`config.mk`:
```
export PLATFORM = ihp-sg13g2
export DESIGN_NAME = data_offload_sync_ctrl
export DESIGN_NICKNAME = d
export VERILOG_FILES = /design/src/rtl/data_offload_sync_ctrl.sv
export SDC_FILE = /design/constraint.sdc
export NUM_CORES = 1
export LEC_CHECK = 0
export BUFFER_PORTS_ARGS = -buffer_cell sg13g2_buf_4
export CAP_MARGIN = 10
export CORE_MARGIN = 20
export CORE_UTILIZATION = 39
export DETAILED_ROUTE_END_ITERATION = 10
export SKIP_LAST_GASP = 1
export SLEW_MARGIN = 40
export SYNTH_ARGS = -nofsm -noshare
export SYNTH_HDL_FRONTEND = slang
export SYNTH_SLANG_ARGS = --single-unit
```
`constraint.sdc`:
```
create_clock -name clk -period 1.9 [get_ports clk]
set_input_delay 0.19 -clock clk [delete_from_list [all_inputs] [get_ports clk]]
set_output_delay 0.19 -clock clk [all_outputs]
set_load 0.05 [all_outputs]
```
`src/rtl/data_offload_sync_ctrl.sv`:
```
`default_nettype none
// ============================================================================
//  Module   : data_offload_sync_ctrl
//  Purpose  : Per-channel playback sequencer for the data offload read path.
//             Each of NUM_CH channels arms when its storage buffer is filled,
//             waits for its selected trigger (none / hardware / software /
//             hardware-or-software) and then replays the buffer as a stream
//             of read beats. Replay can be oneshot or cyclic. Each channel
//             counts the syncs that arrive while it is already playing.
//  Ports    : clk, resetn              - clock, async active-low reset
//             sync_ext                 - shared asynchronous hardware sync
//             sync_sw[NUM_CH]          - per-channel software sync pulse
//             ctrl_enable/oneshot      - per-channel enable and replay mode
//             ctrl_sync_mode[2*NUM_CH] - per-channel trigger select
//             ctrl_length              - per-channel beats minus one
//             wr_done[NUM_CH]          - storage filled pulse
//             rd_valid/ready/addr/last - per-channel read beat handshake
//             status_state/miss        - FSM state and missed-sync counter
//  Revision : 1.0 - initial release
// ============================================================================
module data_offload_sync_ctrl #(
    parameter int NUM_CH      = 4,
    parameter int LEN_WIDTH   = 16,
    parameter int SYNC_STAGES = 2,
    parameter int MISS_WIDTH  = 8
) (
    input  logic                          clk,
    input  logic                          resetn,
    input  logic                          sync_ext,
    input  logic [NUM_CH-1:0]             sync_sw,
    input  logic [NUM_CH-1:0]             ctrl_enable,
    input  logic [NUM_CH-1:0]             ctrl_oneshot,
    input  logic [2*NUM_CH-1:0]           ctrl_sync_mode,
    input  logic [NUM_CH*LEN_WIDTH-1:0]   ctrl_length,
    input  logic [NUM_CH-1:0]             wr_done,
    output logic [NUM_CH-1:0]             rd_valid,
    input  logic [NUM_CH-1:0]             rd_ready,
    output logic [NUM_CH*LEN_WIDTH-1:0]   rd_addr,
    output logic [NUM_CH-1:0]             rd_last,
    output logic [2*NUM_CH-1:0]           status_state,
    output logic [NUM_CH*MISS_WIDTH-1:0]  status_miss
);

    typedef enum logic [1:0] {
        ST_IDLE  = 2'd0,
        ST_ARMED = 2'd1,
        ST_PLAY  = 2'd2,
        ST_DONE  = 2'd3
    } state_t;

    localparam logic [1:0]            C_MODE_NONE = 2'd0;
    localparam logic [1:0]            C_MODE_HW   = 2'd1;
    localparam logic [1:0]            C_MODE_SW   = 2'd2;
    localparam logic [LEN_WIDTH-1:0]  C_ADDR_ONE  = LEN_WIDTH'(1);
    localparam logic [MISS_WIDTH-1:0] C_MISS_ONE  = MISS_WIDTH'(1);
    localparam logic [MISS_WIDTH-1:0] C_MISS_MAX  = '1;

    // ------------------------------------------------------------------------
    // Shared hardware sync: metastability chain followed by a registered
    // rising-edge detector, so a held level yields a single one-cycle event.
    // ------------------------------------------------------------------------
    logic [SYNC_STAGES-1:0] r_sync;
    logic                   r_sync_prev;
    logic                   r_hw_evt;

    always_ff @(posedge clk or negedge resetn) begin
        if (!resetn) begin
            r_sync      <= '0;
            r_sync_prev <= 1'b0;
            r_hw_evt    <= 1'b0;
        end else begin
            r_sync      <= {r_sync[SYNC_STAGES-2:0], sync_ext};
            r_sync_prev <= r_sync[SYNC_STAGES-1];
            r_hw_evt    <= r_sync[SYNC_STAGES-1] & ~r_sync_prev;
        end
    end

    // ------------------------------------------------------------------------
    // Independent channel sequencers
    // ------------------------------------------------------------------------
    for (genvar i = 0; i < NUM_CH; i++) begin : g_ch
        state_t                r_state;
        state_t                w_state_nxt;
        logic [LEN_WIDTH-1:0]  r_addr;
        logic [LEN_WIDTH-1:0]  w_addr_nxt;
        logic [LEN_WIDTH-1:0]  r_len;
        logic [LEN_WIDTH-1:0]  w_len_nxt;
        logic [MISS_WIDTH-1:0] r_miss;
        logic [MISS_WIDTH-1:0] w_miss_nxt;
        logic [1:0]            w_mode;
        logic [LEN_WIDTH-1:0]  w_len_in;
        logic                  w_evt;
        logic                  w_last;
        logic                  w_accept;

        assign w_mode   = ctrl_sync_mode[2*i +: 2];
        assign w_len_in = ctrl_length[i*LEN_WIDTH +: LEN_WIDTH];
        assign w_last   = (r_addr == r_len);
        assign w_accept = (r_state == ST_PLAY) && rd_ready[i];

        // Mode 3 ORs both sources, so coincident syncs form one event.
        always_comb begin
            w_evt = 1'b0;
            case (w_mode)
                C_MODE_NONE: w_evt = 1'b0;
                C_MODE_HW:   w_evt = r_hw_evt;
                C_MODE_SW:   w_evt = sync_sw[i];
                default:     w_evt = r_hw_evt | sync_sw[i];
            endcase
        end

        always_ff @(posedge clk or negedge resetn) begin
            if (!resetn) begin
                r_state <= ST_IDLE;
                r_addr  <= '0;
                r_len   <= '0;
                r_miss  <= '0;
            end else begin
                r_state <= w_state_nxt;
                r_addr  <= w_addr_nxt;
                r_len   <= w_len_nxt;
                r_miss  <= w_miss_nxt;
            end
        end

        always_comb begin
            w_state_nxt = r_state;
            w_addr_nxt  = r_addr;
            w_len_nxt   = r_len;
            w_miss_nxt  = r_miss;

            if (!ctrl_enable[i]) begin
                // Disable wins from any state, including mid-burst.
                w_state_nxt = ST_IDLE;
                w_addr_nxt  = '0;
                w_miss_nxt  = '0;
            end else begin
                case (r_state)
                    ST_IDLE: begin
                        if (wr_done[i]) begin
                            w_state_nxt = ST_ARMED;
                        end
                    end
                    ST_ARMED: begin
                        if ((w_mode == C_MODE_NONE) || w_evt) begin
                            w_state_nxt = ST_PLAY;
                            w_addr_nxt  = '0;
                            // Length is frozen for the whole replay.
                            w_len_nxt   = w_len_in;
                        end
                    end
                    ST_PLAY: begin
                        if (w_evt && (r_miss != C_MISS_MAX)) begin
                            w_miss_nxt = r_miss + C_MISS_ONE;
                        end
                        if (w_accept) begin
                            if (w_last) begin
                                w_addr_nxt = '0;
                                if (ctrl_oneshot[i]) begin
                                    w_state_nxt = ST_DONE;
                                end else if (w_mode != C_MODE_NONE) begin
                                    w_state_nxt = ST_ARMED;
                                end
                                // Free-running cyclic replay wraps in place.
                            end else begin
                                w_addr_nxt = r_addr + C_ADDR_ONE;
                            end
                        end
                    end
                    default: begin
                        if (wr_done[i]) begin
                            w_state_nxt = ST_ARMED;
                        end
                    end
                endcase
            end
        end

        assign rd_valid[i]                            = (r_state == ST_PLAY);
        assign rd_last[i]                             = (r_state == ST_PLAY) && w_last;
        assign rd_addr[i*LEN_WIDTH +: LEN_WIDTH]      = r_addr;
        assign status_state[2*i +: 2]                 = r_state;
        assign status_miss[i*MISS_WIDTH +: MISS_WIDTH] = r_miss;
    end

endmodule
`default_nettype wire

```
=== After elaboration in Yosys (flattened, before gate mapping) ===
Index checks and enable logic that the tools add are counted.

* Bits in read-only memories: 0
* Bits of input ports: 95
* Output and inout port bits: 112
* Bits in writable memories: 0
* Latch bits: 0
* Word-level logic and storage cells: 197
* Memories: 0
* Bits in registers: 172

* Multiplexer cells: 68
* Div/mod/pow operators: 0
* Eq/ne operators: 56
* Shifts and indexed selects: 0
* Multipliers: 0
* Reductions and logical operators: 40
* $lt $le $gt $ge: 0
* Bitwise operators: 6
* Add/sub/neg operators: 8

{| class="wikitable"
|+ Operators by type and width
! cell !! count
|-
| $mux W16 || 16
|-
| $pmux W16 S2 || 4
|-
| $mux W8 || 12
|-
| $add A16 B1 Y16 const B || 4
|-
| $eq A16 B16 Y1 || 4
|-
| $mux W2 || 28
|-
| $add A8 B1 Y8 const B || 4
|-
| $ne A8 B8 Y1 const B || 4
|-
| $ne A3 B2 Y1 const B || 8
|-
| $reduce_and A3 Y1 || 8
|-
| $reduce_and A5 Y1 || 4
|-
| $eq A2 B1 Y1 const B || 8
|-
| $eq A2 B2 Y1 const B || 8
|-
| $ne A2 B1 Y1 const B || 8
|-
| $ne A4 B1 Y1 const B || 4
|-
| $ne A4 B3 Y1 const B || 4
|-
| $pmux W2 S2 || 4
|-
| $logic_and A1 B1 Y1 || 12
|-
| $ne A3 B1 Y1 const B || 4
|-
| $ne A3 B3 Y1 const B || 4
|-
| $pmux W1 S3 || 4
|-
| $logic_not A2 Y1 || 4
|-
| $reduce_and A2 Y1 || 4
|-
| $reduce_bool A2 Y1 || 4
|-
| 4 further kinds || 10
|}

=== Longest topological paths before layout ===
Gate-level depths: netlist (run 1).

* Depth in word-level cells: 7
* Gate-level depth with buffers: 9
* Gate-level depth less buffers: 7

=== Least setup slack after synthesis (run 1) ===
No wires, ideal clock.

* Path kind: reg-to-reg
* From: reg g_ch[0].r_state[1]
* To: reg g_ch[0].r_len[0]
* Library setup time: 122 ps
* Clock period less this slack: 1631 ps
* Path buffers: 2
* Setup slack: 269 ps
* Cell stages (with the launch flop): 9
* Required time: 1778 ps
* Data arrival time: 1510 ps
* Path through: dfrbpq_1 nor2b_2 nand2_1 o21ai_1 or3_2 and4_1 buf_8 buf_8 mux2_1

* Longest elaborated chain between the ends: 2

{| class="wikitable"
|+ Ends and longest elaborated chain
! item !! RTL line !! text
|-
| start: declaration || 82 || <nowiki>state_t r_state;</nowiki>
|-
| start signal: assignment || 119 || <nowiki>r_state <= w_state_nxt;</nowiki>
|-
| $eq A2 B1 Y1 || 138 || <nowiki>case (r_state)</nowiki>
|-
| $reduce_and A3 Y1 (no source line) || n/a ||
|-
| end signal: assignment || 121 || <nowiki>r_len <= w_len_nxt;</nowiki>
|-
| end: declaration || 86 || <nowiki>logic [LEN_WIDTH-1:0] r_len;</nowiki>
|}

Every way passes these cells.
A chain may end at the register's enable or synchronous reset.

=== Worst setup path in the final report (run 1) ===
* From: reg g_ch[2].r_addr[13]
* To: out rd_last[2]

* Longest elaborated chain between the ends: 2

{| class="wikitable"
|+ Ends and longest elaborated chain
! item !! RTL line !! text
|-
| start: declaration || 84 || <nowiki>logic [LEN_WIDTH-1:0] r_addr;</nowiki>
|-
| start signal: assignment || 120 || <nowiki>r_addr <= w_addr_nxt;</nowiki>
|-
| $eq A16 B16 Y1 || 98 || <nowiki>assign w_last = (r_addr == r_len);</nowiki>
|-
| $logic_and A1 B1 Y1 || 180 || <nowiki>assign rd_last[i] = (r_state == ST_PLAY) && w_last;</nowiki>
|-
| end: declaration || 39 || <nowiki>output logic [NUM_CH-1:0] rd_last,</nowiki>
|}

Every way passes these cells.

==> results by group, run 1 <==
Place
  • Dpl hpwl: 26900 um
  • DP Worst Slack: 281 ps
  • PortBufs: 206
  • Placer Congestion: 0.584

Critical path
  • Worst Path Required: 1710 ps
  • CP cell instances: xor2_1 -> nor4_1 -> nand4_1 -> buf_1 -> nor2_1 -> buf_4
  • CP top delay family: simple AND/OR/NAND/NOR gates
  • Crit Path Class: reg -> out
  • Setup crit end kind: output pin
  • Critical Path Fanout Max: 5
  • Worst path depth: 6
  • WP data arrival: 1590 ps
  • Worst Setup Start Kind: flip-flop
  • Largest stage delay, worst path: 270 ps
  • WP buf/inv: 2
  • Reg2reg path depth: 6
  • CP max stage cell: nand4_1
  • R2R setup slack: 340 ps

STA
  • Highest Clock Rate: 560 MHz
  • Final Skew: 5.24 ps
  • Crit path time final: 1780 ps
  • Final setup margin: 116 ps
  • Max-slew violations: 0
  • Tcrit/Tclk final: 93.9%
  • Pins over their fanout limit: 1
  • Worst-Margin Slew: 397 ps
  • Final setup vio count: 0
  • Fin. Hold Viols: 0
  • Slew headroom: 84.2%

Detailed routing
  • DRT iter0 DRCs: 263
  • Vias post-DR: 6768
  • Detailed Route WL: 34100 um
  • Post-route ant nets: 0
  • WL/cell: 28.5 um
  • Metal4 wire length: 368 um
  • Vias per std cell: 5.66
  • Wl on Metal2: 18600 um
  • Metal3 wire len: 15200 um
  • First-pass DRT Iterations: 4
  • # DRC: 0

Global route
  • Tot GR Track Use: 7.39%
  • Vias in the first global route: 7141
  • Global-route wire length before repair: 52000 um
  • Initial antenna violation count: 0
  • Largest net degree at the start of global routing: 17
  • Total grt overflow: 0

Power and ir drop
  • Pwr Density: 581 mW/mm^2
  • Maximum vdd drop: 8.93 mV
  • Pleak: 1400 nW
  • Pwr Total: 12.6 mW

Logic synthesis
  • Area share of the leading cell type in the synthesized netlist: 51.0%
  • Synth Net Count: 952
  • Top_reg_cell synth: dfrbpq_1
  • Post-synthesis cell area: 0.0165 mm^2
  • Mapped Cells: 857
  • Mean Syn Cell Area: 19.3 um^2
  • Count of cell types in the netlist: 33
  • Sequential area share after synthesis: 51.0%
  • #FFs+latches synth: 172
  • Synth top area cells: dfrbpq_1 51%, xor2_1 9.8%, mux2_1 7.0%
  • Synthesis Warnings: 1
  • Largest area contributor in the netlist: dfrbpq_1

Clock network
  • Clk pin slew, worst setup/hold paths: 30 ps
  • Clock Latency Late Sink: 360 ps
  • CTS Buffer Depth: 3
  • Clock Sinks: 172
  • TritonCTS clock tree: built
  • H-tree Lvls: 5
  • Total CTS buffers: 49
  • Root Buffer: buf_8

Final layout
  • Area grow syn2layout: 31.4%
  • Ratio of cells with drive above 1 in the final layout: 24.4%
  • ANT cells: 0
  • Nets: 1281

Floorplan
  • Die width: 246 um
  • # Taps: 0
  • Placeable Area: 0.0412 mm^2
  • Die area: 0.0604 mm^2
  • Die H: 246 um
  • Rows: 53
  • Starting Density: 40.1%
  • I/O pin total: 207

Outcome
  • Violated checks: fanout limit
  • Outcome: complete, but fails checks

Min path
  • HP Class: in -> reg
  • Hold path depth: 2

Flow run
  • Max-cap check violation count: 0
## worst paths after layout
path / start / to
max: g_ch[2].r_addr[13] / rd_last[2]
min: ctrl_length[4] / g_ch[0].r_len[4]
max reg2reg: r_hw_evt / g_ch[2].r_len[5]
min reg2reg: r_sync[0] / r_sync[1]
max in group asynchronous: resetn / g_ch[1].r_miss[4]
min in group asynchronous: resetn / g_ch[2].r_len[9]
## what timing repair did
| action | 4_1_cts | 5_1_grt |
|---|---|---|
| resized for setup | 0 | 2 |
| hold buffers | 55 | 6 |
| setup endpoints to repair | 0 | 2 |
| endpoints found under the hold margin | 63 | 6 |
| setup buffers | 0 | 3 |
## cells in the final DEF, fill, tap and decap left out, types with 26 or more instances in the layout
| cell | count |
|---|---|
| nand3_1 | 35 |
| buf_8 | 33 |
| and2_1 | 40 |
| nor2_1 | 65 |
| a21oi_1 | 28 |
| xor2_1 | 112 |
| nand2_1 | 46 |
| buf_1 | 61 |
| nand4_1 | 26 |
| dfrbpq_1 | 172 |
| mux2_1 | 64 |
| buf_4 | 210 |
| dlygate4sd3_1 | 61 |
| xnor2_1 | 30 |
## power by group
group / internal [mW] / switching, mW
clock network: 2.51 / 1.20
registers: 6.01 / 0.402
logic: 1.32 / 1.16
## through the flow
step                instances  setup TNS, ps  hold WS (ps)  instance area, um^2  util, %
finish                   1196              0          25.3                21700     52.7
CTS                      1187              0          1.04                21600     52.4
global route             1196          -14.3         0.621                21700     52.7
global placement         1071              0           189                19100     46.4
detailed placement       1071              0           184                19100     46.4
floorplan                 857              0           184                16500        -
## cell families after synthesis
kind of cell    after synthesis  synth area share [%]
flops                       172                  51.0
simple gates                349                  19.9
compound gates               59                  3.45
mux                          64                  7.03
xor+xnor                    142                  12.5
buf+inv                      71                  6.13
## registers in the layout, summed over array words and instances (netlist names)
| signal | flops |
|---|---|
| g_ch.r_miss | 32 |
| r_hw_evt | 1 |
| g_ch.r_len | 64 |
| r_sync | 2 |
| g_ch.r_addr | 64 |
| g_ch.r_state | 8 |
| r_sync_prev | 1 |
## cell usage after synthesis, types with 13 or more instances
cell,n
a21oi_1,28
and2_1,40
and3_1,13
buf_4,14
buf_8,24
dfrbpq_1,172
mux2_1,64
nand2_1,46
nand2b_1,14
nand3_1,35
nand4_1,26
nor2_1,65
nor2b_1,13
nor3_1,15
nor4_1,20
o21ai_1,19
or2_1,16
xnor2_1,30
xor2_1,112
## routing by layer
layer	up-vias	track usage (%)	part of all wire [%]
Metal1	3701	-	-
Metal2	3000	18.3	54
Metal3	67	11.9	44
Metal4	0	0	1.1
Metal5	-	0	0
## worst register-to-register path, stage by stage (launching register included)
cell      delay [ps]
dfrbpq_1         280
a22oi_1          170
and4_1           170
nor2_1           110
nand3_1          360
buf_4            220
mux2_1           150
## cell type report
type	instances	area, um^2
clock buffer	49	1500
clock inverter	12	65.3
fill	2219	19500
inverter	10	54.4
multi-input combinational	614	7100
sequential	172	8430
timing repair buffer	339	4550
Power figures use the tool's default switching activity.
==> run 2, diff against run 1 <==
Clock period 1.9 ns to 1.78 ns, I/O delays scaled along.
==> run 2 against run 1 <==
Effect of this change: global-route usage rose by 0.15 points; sequential share of layout area fell by 0.48 points; the flow still finishes with violations (fanout limit); highest routed layer unchanged; cell count rose by 1.8%; largest cell class unchanged; sequential power rose by 6.7%.
==> results by group, run 2 (synthesis results as in run 1) <==
Critical path
  • CP max stage cell: nor4_2 (was nand4_1)
  • Setup crit end kind: output pin (unchanged)
  • Worst Path Required: 1600 ps (was 1710 ps)
  • Crit Path Class: reg -> out (unchanged)
  • Reg2reg path depth: 13 (was 6)
  • RR Startpoint: g_ch[3].r_addr[1] (was r_hw_evt)
  • Crit. Startpoint: g_ch[1].r_addr[11] (was g_ch[2].r_addr[13])
  • CP cell instances: xor2_1 -> nor4_2 -> nand4_1 -> buf_1 -> nor3_1 -> buf_4 (was xor2_1 -> nor4_1 -> nand4_1 -> buf_1 -> nor2_1 -> buf_4)
  • R2R setup slack: 120 ps (was 340 ps)
  • WP data arrival: 1520 ps (was 1590 ps)
  • Critical Path Fanout Max: 4 (was 5)
  • Worst Setup Start Kind: flip-flop (unchanged)
  • Worst r2r dst: g_ch[3].r_addr[1] (was g_ch[2].r_len[5])
  • Largest stage delay, worst path: 240 ps (was 270 ps)

Min path
  • Hold EP: g_ch[1].r_state[1] (was g_ch[0].r_len[4])
  • Hold path depth: 4 (was 2)
  • Hold Crit Start: ctrl_oneshot[1] (was ctrl_length[4])
  • HP Class: in -> reg (unchanged)

Global route
  • Global-route wire length before repair: 52900 um (was 52000 um)
  • Vias in the first global route: 7423 (was 7141)
  • Total grt overflow: 0 (unchanged)
  • Largest net degree at the start of global routing: 17 (unchanged)
  • Initial antenna violation count: 0 (unchanged)
  • Tot GR Track Use: 7.54% (was 7.39%)

Clock network
  • Total CTS buffers: 49 (unchanged)
  • Clock Sinks: 172 (unchanged)
  • CTS Buffer Depth: 3 (unchanged)
  • Clock Latency Late Sink: 370 ps (was 360 ps)
  • H-tree Lvls: 5 (unchanged)
  • TritonCTS clock tree: built (unchanged)
  • Root Buffer: buf_8 (unchanged)
  • Clk pin slew, worst setup/hold paths: 30 ps (about the same)

Power and ir drop
  • Psw: 2.99 mW (was 2.75 mW)
  • Pleak: 1390 nW (was 1400 nW)
  • Maximum vdd drop: 9.16 mV (was 8.93 mV)
  • Power Internal: 10.5 mW (was 9.85 mW)
  • Pwr Total: 13.5 mW (was 12.6 mW)
  • Pwr Density: 615 mW/mm^2 (was 581 mW/mm^2)
  • Sw Share: 22.1% (was 21.9%)
  • Clock power frac: 29.3% (was 29.5%)
  • Sequential Power Share: 50.6% (was 50.9%)
  • Comb power frac: 20.1% (was 19.6%)

STA
  • Pins over their fanout limit: 1 (unchanged)
  • Crit path time final: 1700 ps
  • Worst-Margin Slew: 383 ps (was 397 ps)
  • Fin. Hold Viols: 0 (unchanged)
  • Setup TNS: 0 ps (unchanged)
  • Tcrit/Tclk final: 95.6%
  • Final Skew: 6.56 ps (was 5.24 ps)
  • Highest Clock Rate: 588 MHz
  • Slew headroom: 84.7% (was 84.2%)
  • RSZ-0062 raised after global routing: true
  • Max-slew violations: 0 (unchanged)
  • Final setup vio count: 0 (unchanged)
  • Min Hold Slack: 105 ps (was 25.3 ps)

Detailed routing
  • WL/cell: 28.4 um (was 28.5 um)
  • Post-route ant nets: 0 (unchanged)
  • First-pass DRT Iterations: 4 (unchanged)
  • # DRC: 0 (unchanged)
  • Vias post-DR: 6845 (was 6768)
  • Vias per std cell: 5.62 (was 5.66)
  • Detailed Route WL: 34600 um (was 34100 um)
  • DRT iter0 DRCs: 286 (was 263)

Outcome
  • Violated checks: fanout limit (unchanged)
  • Outcome: complete, but fails checks (unchanged)

Final layout
  • Area grow syn2layout: 33.3% (was 31.4%)
  • Most frequent cells in the layout: 208 x buf_4, 164 x dfrbpq_1, 112 x xor2_1 (was 210 x buf_4, 172 x dfrbpq_1, 112 x xor2_1)
  • Leading cell type in the layout, fill and taps excluded: buf_4 (unchanged)
  • Register area: 0.00844 mm^2 (was 0.00843 mm^2)
  • Nets: 1302 (was 1281)
  • ANT cells: 0 (unchanged)
  • Ratio of cells with drive above 1 in the final layout: 25.7% (was 24.4%)
  • Fillers: 2188 (was 2219)
  • Fin cells: 1217 (was 1196)
  • Largest registers: g_ch.r_addr x64, g_ch.r_len x64, g_ch.r_miss x32 (unchanged)
  • Multi-input logic area: 0.00717 mm^2 (was 0.00710 mm^2)

Floorplan
  • Die area: 0.0604 mm^2 (unchanged)
  • Starting Density: 40.1% (unchanged)
  • Placeable Area: 0.0412 mm^2 (unchanged)
  • # Taps: 0 (unchanged)
  • Rows: 53 (unchanged)
  • I/O pin total: 207 (unchanged)
  • Die width: 246 um (unchanged)
  • Die H: 246 um (unchanged)

Place
  • Placer Congestion: 0.575 (was 0.584)
  • PortBufs: 206 (unchanged)
  • Placed Cells: 1077 (was 1071)
  • Dpl hpwl: 26700 um (was 26900 um)

Flow run
  • Max-cap check violation count: 0 (unchanged)
run 2: what timing repair did:
item | CTS | global route
endpoints found under the setup margin | 4 | 15
endpoints found under the hold margin | 73 | 0
setup buffers | 7 | 3
gates resized for setup | 6 | 13
pin swaps | 3 | 5
hold buffers | 69 | 0
run 2: area by class of cell:
class | instances | share of cell area (%)
Clock buffer | 49 | 6.84
Sequential cell | 172 | 38.4
Inverter | 10 | 0.247
Multi-Input combinational cell | 614 | 32.6
Clock inverter | 12 | 0.297
Timing Repair Buffer | 360 | 21.7
run 2: worst max-delay path, delay by kind of cell, from the launching register on:
family	cells	cell delay [ps]
AND/OR/NAND/NOR	3	530
buffers and inverters	2	280
flip-flops	1	210
XOR/XNOR	1	130
run 2: power by group through the flow:
stage	Sequential, mW	Clock (mW)	Combinational (mW)
5_1_grt	6.94	4.21	2.94
4_1_cts	6.86	4.04	2.69
2_1_floorplan	6.94	0	2.00
3_3_place_gp	6.90	0	2.53
6_report	6.85	3.97	2.72
3_5_place_dp	6.90	0	2.54
run 2: how the worst max path moves through the flow:
stage                                    to  slack [ps]  cells after the start
after floorplan            g_ch[0].r_len[0]         150                      8
after global placement    g_ch[1].r_addr[9]         240                      7
after detailed placement  g_ch[1].r_addr[9]         250                      7
after CTS                        rd_last[1]          -1                      6
after global routing             rd_last[1]         -60                      6
final                            rd_last[1]          80                      6
run 2: routing by layer:
metal   GRT usage, %  vias to the layer above  wire length, um
Metal5             0                        -                0
Metal4        0.0719                        0              614
Metal3          12.4                       89            15500
Metal2          18.3                     3014            18500
Metal1             -                     3742                -
run 2: through the flow:
| step | cell area [um^2] | util (%) | worst slack (ps) |
|---|---|---|---|
| final | 22000 | 53.5 | 79.1 |
| after global routing | 22000 | 53.5 | -61.7 |
| after CTS | 21900 | 53.3 | -1.38 |
| after detailed placement | 19100 | 46.5 | 250 |
| after global placement | 19100 | 46.5 | 237 |
| after floorplan | 16500 | - | 149 |
==> run 3, diff against run 2 <==
Settings changed: ABC_AREA from default to 1.
==> run 3 against run 2 <==
Effect of this change: the run still ends with fanout limit unresolved; maximum frequency up 0.93%; total power rose by 0.23%; clock skew rose by 2.8 ps; register-to-register slack better by 130 ps; area after synthesis is 4.1% lower; critical endpoint is now rd_last[0]; synthesized cell count grew 9.1%; highest routed layer unchanged; hold slack lost 62 ps; non-clock buffer count down 20; largest cell class unchanged; cell count rose by 8.1%; count of clock-buffer cells in the layout stayed put; first-iteration DRC count rose by 2.8%.
==> results by group, run 3 <==
Outcome
  • Outcome: complete, but fails checks (unchanged)
  • Violated checks: fanout limit (unchanged)

Logic synthesis
  • Most common cell in the netlist: dfrbpq_1 (unchanged)
  • Count of cell types in the netlist: 37 (was 33)
  • Synth Net Count: 1030 (was 952)
  • Largest area contributor in the netlist: dfrbpq_1 (unchanged)
  • Mapped Cells: 935 (was 857)
  • Area share of the leading cell type in the synthesized netlist: 53.2% (was 51.0%)
  • Mean Syn Cell Area: 16.9 um^2 (was 19.3 um^2)
  • Top_reg_cell synth: dfrbpq_1 (unchanged)
  • Synth top area cells: dfrbpq_1 53%, mux2_1 6.1%, nor2_1 5.6% (was dfrbpq_1 51%, xor2_1 9.8%, mux2_1 7.0%)
  • Post-synthesis cell area: 0.0158 mm^2 (was 0.0165 mm^2)
  • #FFs+latches synth: 172 (unchanged)
  • Commonest cells in the netlist: 172 x dfrbpq_1, 122 x nor2_1, 101 x inv_1 (was 172 x dfrbpq_1, 112 x xor2_1, 65 x nor2_1)
  • Synthesis Warnings: 1 (unchanged)
  • Sequential area share after synthesis: 53.2% (was 51.0%)

Global route
  • Top Usage Layer GRT: Metal2 (unchanged)
  • Global-route wire length before repair: 55000 um (was 52900 um)
  • Tot GR Track Use: 8.10% (was 7.54%)
  • Grt Metal3 use: 13.4% (was 12.4%)
  • GR Util Metal4: 0% (was 0.0719%)
  • Total grt overflow: 0 (unchanged)
  • Vias in the first global route: 7836 (was 7423)
  • Initial antenna violation count: 0 (unchanged)
  • Largest net degree at the start of global routing: 17 (unchanged)
  • Grt Metal2 use: 19.7% (was 18.3%)

Detailed routing
  • Vias per std cell: 5.58 (was 5.62)
  • Detailed Route WL: 35500 um (was 34600 um)
  • WL/cell: 27.0 um (was 28.4 um)
  • DRT iter0 DRCs: 294 (was 286)
  • First-pass DRT Iterations: 4 (unchanged)
  • # DRC: 0 (unchanged)
  • Vias post-DR: 7341 (was 6845)
  • Post-route ant nets: 0 (unchanged)

Final layout
  • Most frequent cells in the layout: 207 x buf_4, 171 x dfrbpq_1, 122 x nor2_1 (was 208 x buf_4, 164 x dfrbpq_1, 112 x xor2_1)
  • Area grow syn2layout: 37.5% (was 33.3%)
  • Fillers: 2143 (was 2188)
  • Nets: 1401 (was 1302)
  • ANT cells: 0 (unchanged)
  • Largest registers: g_ch.r_addr x64, g_ch.r_len x64, g_ch.r_miss x32 (unchanged)
  • Leading cell type in the layout, fill and taps excluded: buf_4 (unchanged)
  • Register area: 0.00843 mm^2 (was 0.00844 mm^2)
  • Post-route cell area: 0.0218 mm^2 (was 0.0220 mm^2)
  • Ratio of cells with drive above 1 in the final layout: 25.8% (was 25.7%)
  • Multi-input logic area: 0.00645 mm^2 (was 0.00717 mm^2)

Clock network
  • Clock Latency Late Sink: 370 ps (about the same)
  • Clock Sinks: 172 (unchanged)
  • Clk pin slew, worst setup/hold paths: 30 ps (about the same)
  • H-tree Lvls: 5 (unchanged)
  • Root Buffer: buf_8 (unchanged)
  • CTS Buffer Depth: 3 (unchanged)
  • TritonCTS clock tree: built (unchanged)
  • Total CTS buffers: 49 (unchanged)

Critical path
  • RR Startpoint: r_hw_evt (was g_ch[3].r_addr[1])
  • WP data arrival: 1510 ps (was 1520 ps)
  • Crit Path Class: reg -> out (unchanged)
  • Crit path to: rd_last[0] (was rd_last[1])
  • R2R setup slack: 250 ps (was 120 ps)
  • Critical Path Fanout Max: 4 (unchanged)
  • Worst Setup Start Kind: flip-flop (unchanged)
  • Setup crit end kind: output pin (unchanged)
  • Reg2reg path depth: 12 (was 13)
  • Crit. Startpoint: g_ch[0].r_addr[4] (was g_ch[1].r_addr[11])
  • Worst Path Required: 1600 ps (about the same)
  • Worst r2r dst: g_ch[2].r_addr[4] (was g_ch[3].r_addr[1])

STA
  • Max-slew violations: 0 (unchanged)
  • Final setup vio count: 0 (unchanged)
  • Fin. Hold Viols: 0 (unchanged)
  • Slew headroom: 87.5% (was 84.7%)
  • Final Skew: 9.35 ps (was 6.56 ps)
  • Pins over their fanout limit: 1 (unchanged)
  • Highest Clock Rate: 593 MHz (was 588 MHz)
  • Worst-Margin Slew: 313 ps (was 383 ps)
  • Tcrit/Tclk final: 94.7% (was 95.6%)
  • Min Hold Slack: 42.6 ps (was 105 ps)
  • Crit path time final: 1690 ps (was 1700 ps)
  • RSZ-0062 raised after global routing: true (unchanged)

Place
  • Placer Congestion: 0.569 (was 0.575)
  • Dpl hpwl: 27800 um (was 26700 um)
  • Placed inst area: 0.0190 mm^2 (was 0.0191 mm^2)
  • PortBufs: 206 (unchanged)

Floorplan
  • I/O pin total: 207 (unchanged)
  • Rows: 52 (was 53)
  • # Taps: 0 (unchanged)
  • Die H: 241 um (was 246 um)
  • Starting Density: 40.0% (was 40.1%)
  • Placeable Area: 0.0395 mm^2 (was 0.0412 mm^2)
  • Die width: 241 um (was 246 um)
  • Die area: 0.0583 mm^2 (was 0.0604 mm^2)

Power and ir drop
  • Pwr Density: 623 mW/mm^2 (was 615 mW/mm^2)
  • Pleak: 1280 nW (was 1390 nW)
  • Pwr Total: 13.6 mW (was 13.5 mW)
  • Maximum vdd drop: 15.4 mV (was 9.16 mV)

Flow run
  • Max-cap check violation count: 0 (unchanged)

Min path
  • HP Class: in -> reg (unchanged)
-- run 3: cell types whose count changed in the layout (fill, tap and decap cells not counted), moves of 13 or more --
cell	change
o21ai_1	+13
and2_1	-34
nand4_1	-14
nand2_1	+30
or2_1	-14
inv_2	+14
buf_1	-14
nor3_2	+15
nor2_1	+57
a21oi_1	+16
xor2_1	-73
nor3_1	+57
inv_1	+91
xnor2_1	-17
-- run 3: report_power, final --
part | internal, mW | switching [mW]
Clock | 2.69 | 1.30
Combinational | 1.28 | 1.44
Sequential | 6.43 | 0.430
-- run 3: cell families after synthesis --
group | share of synthesized area (%)
AND/OR/NAND/NOR | 24.0
buffers and inverters | 6.11
multiplexers | 6.07
flip-flops | 53.2
AO/OA/AOI/OAI | 5.79
XOR/XNOR | 4.77
-- run 3: per-layer routing --
| metal | wire (um) | vias up |
|---|---|---|
| Metal5 | 0 | - |
| Metal4 | 221 | 0 |
| Metal3 | 16400 | 63 |
| Metal2 | 18900 | 3312 |
| Metal1 | - | 3966 |
-- run 3: worst min-delay path by stage --
stage                     slack, ps  cells past startpoint                 end       startpoint
final                            40                      3  g_ch[3].r_state[1]  ctrl_oneshot[3]
after global routing             20                      3  g_ch[2].r_state[1]  ctrl_oneshot[2]
after CTS                        20                      3  g_ch[3].r_state[1]  ctrl_oneshot[3]
after detailed placement        190                      0           r_sync[1]        r_sync[0]
after global placement          180                      0           r_sync[1]        r_sync[0]
after floorplan                 180                      0           r_sync[1]        r_sync[0]
-- run 3: timing repair --
action,4_1_cts,5_1_grt
hold buffers,70,0
setup buffers,0,3
endpoints found under the hold margin,78,0
endpoints found under the setup margin,0,3
gates resized for setup,0,2
-- run 3: per-stage QoR --
step,util (%),setup WS [ps],instances,setup TNS [ps]
2_1_floorplan,-,132,935,0
3_3_place_gp,48.1,289,1182,0
3_5_place_dp,48.1,256,1182,0
4_1_cts,55.0,10.5,1313,0
5_1_grt,55.1,-4.87,1316,-4.87
6_report,55.1,94.7,1316,0
-- run 3: final cells by class --
| cell class | count | share of cell area, % |
|---|---|---|
| sequential | 172 | 38.7 |
| inverter | 117 | 3.13 |
| multi-input combinational | 626 | 29.6 |
| timing repair buffer | 340 | 21.3 |
| clock inverter | 12 | 0.300 |
| clock buffer | 49 | 6.91 |
-- run 3: worst max-delay path: stages, from the launching register on --
cell and delay (ps):
dfrbpq_1 220, xor2_1 130, nor4_2 170, nand4_1 200, nor2_1 160, inv_1 60
nor2_1 60, buf_4 140
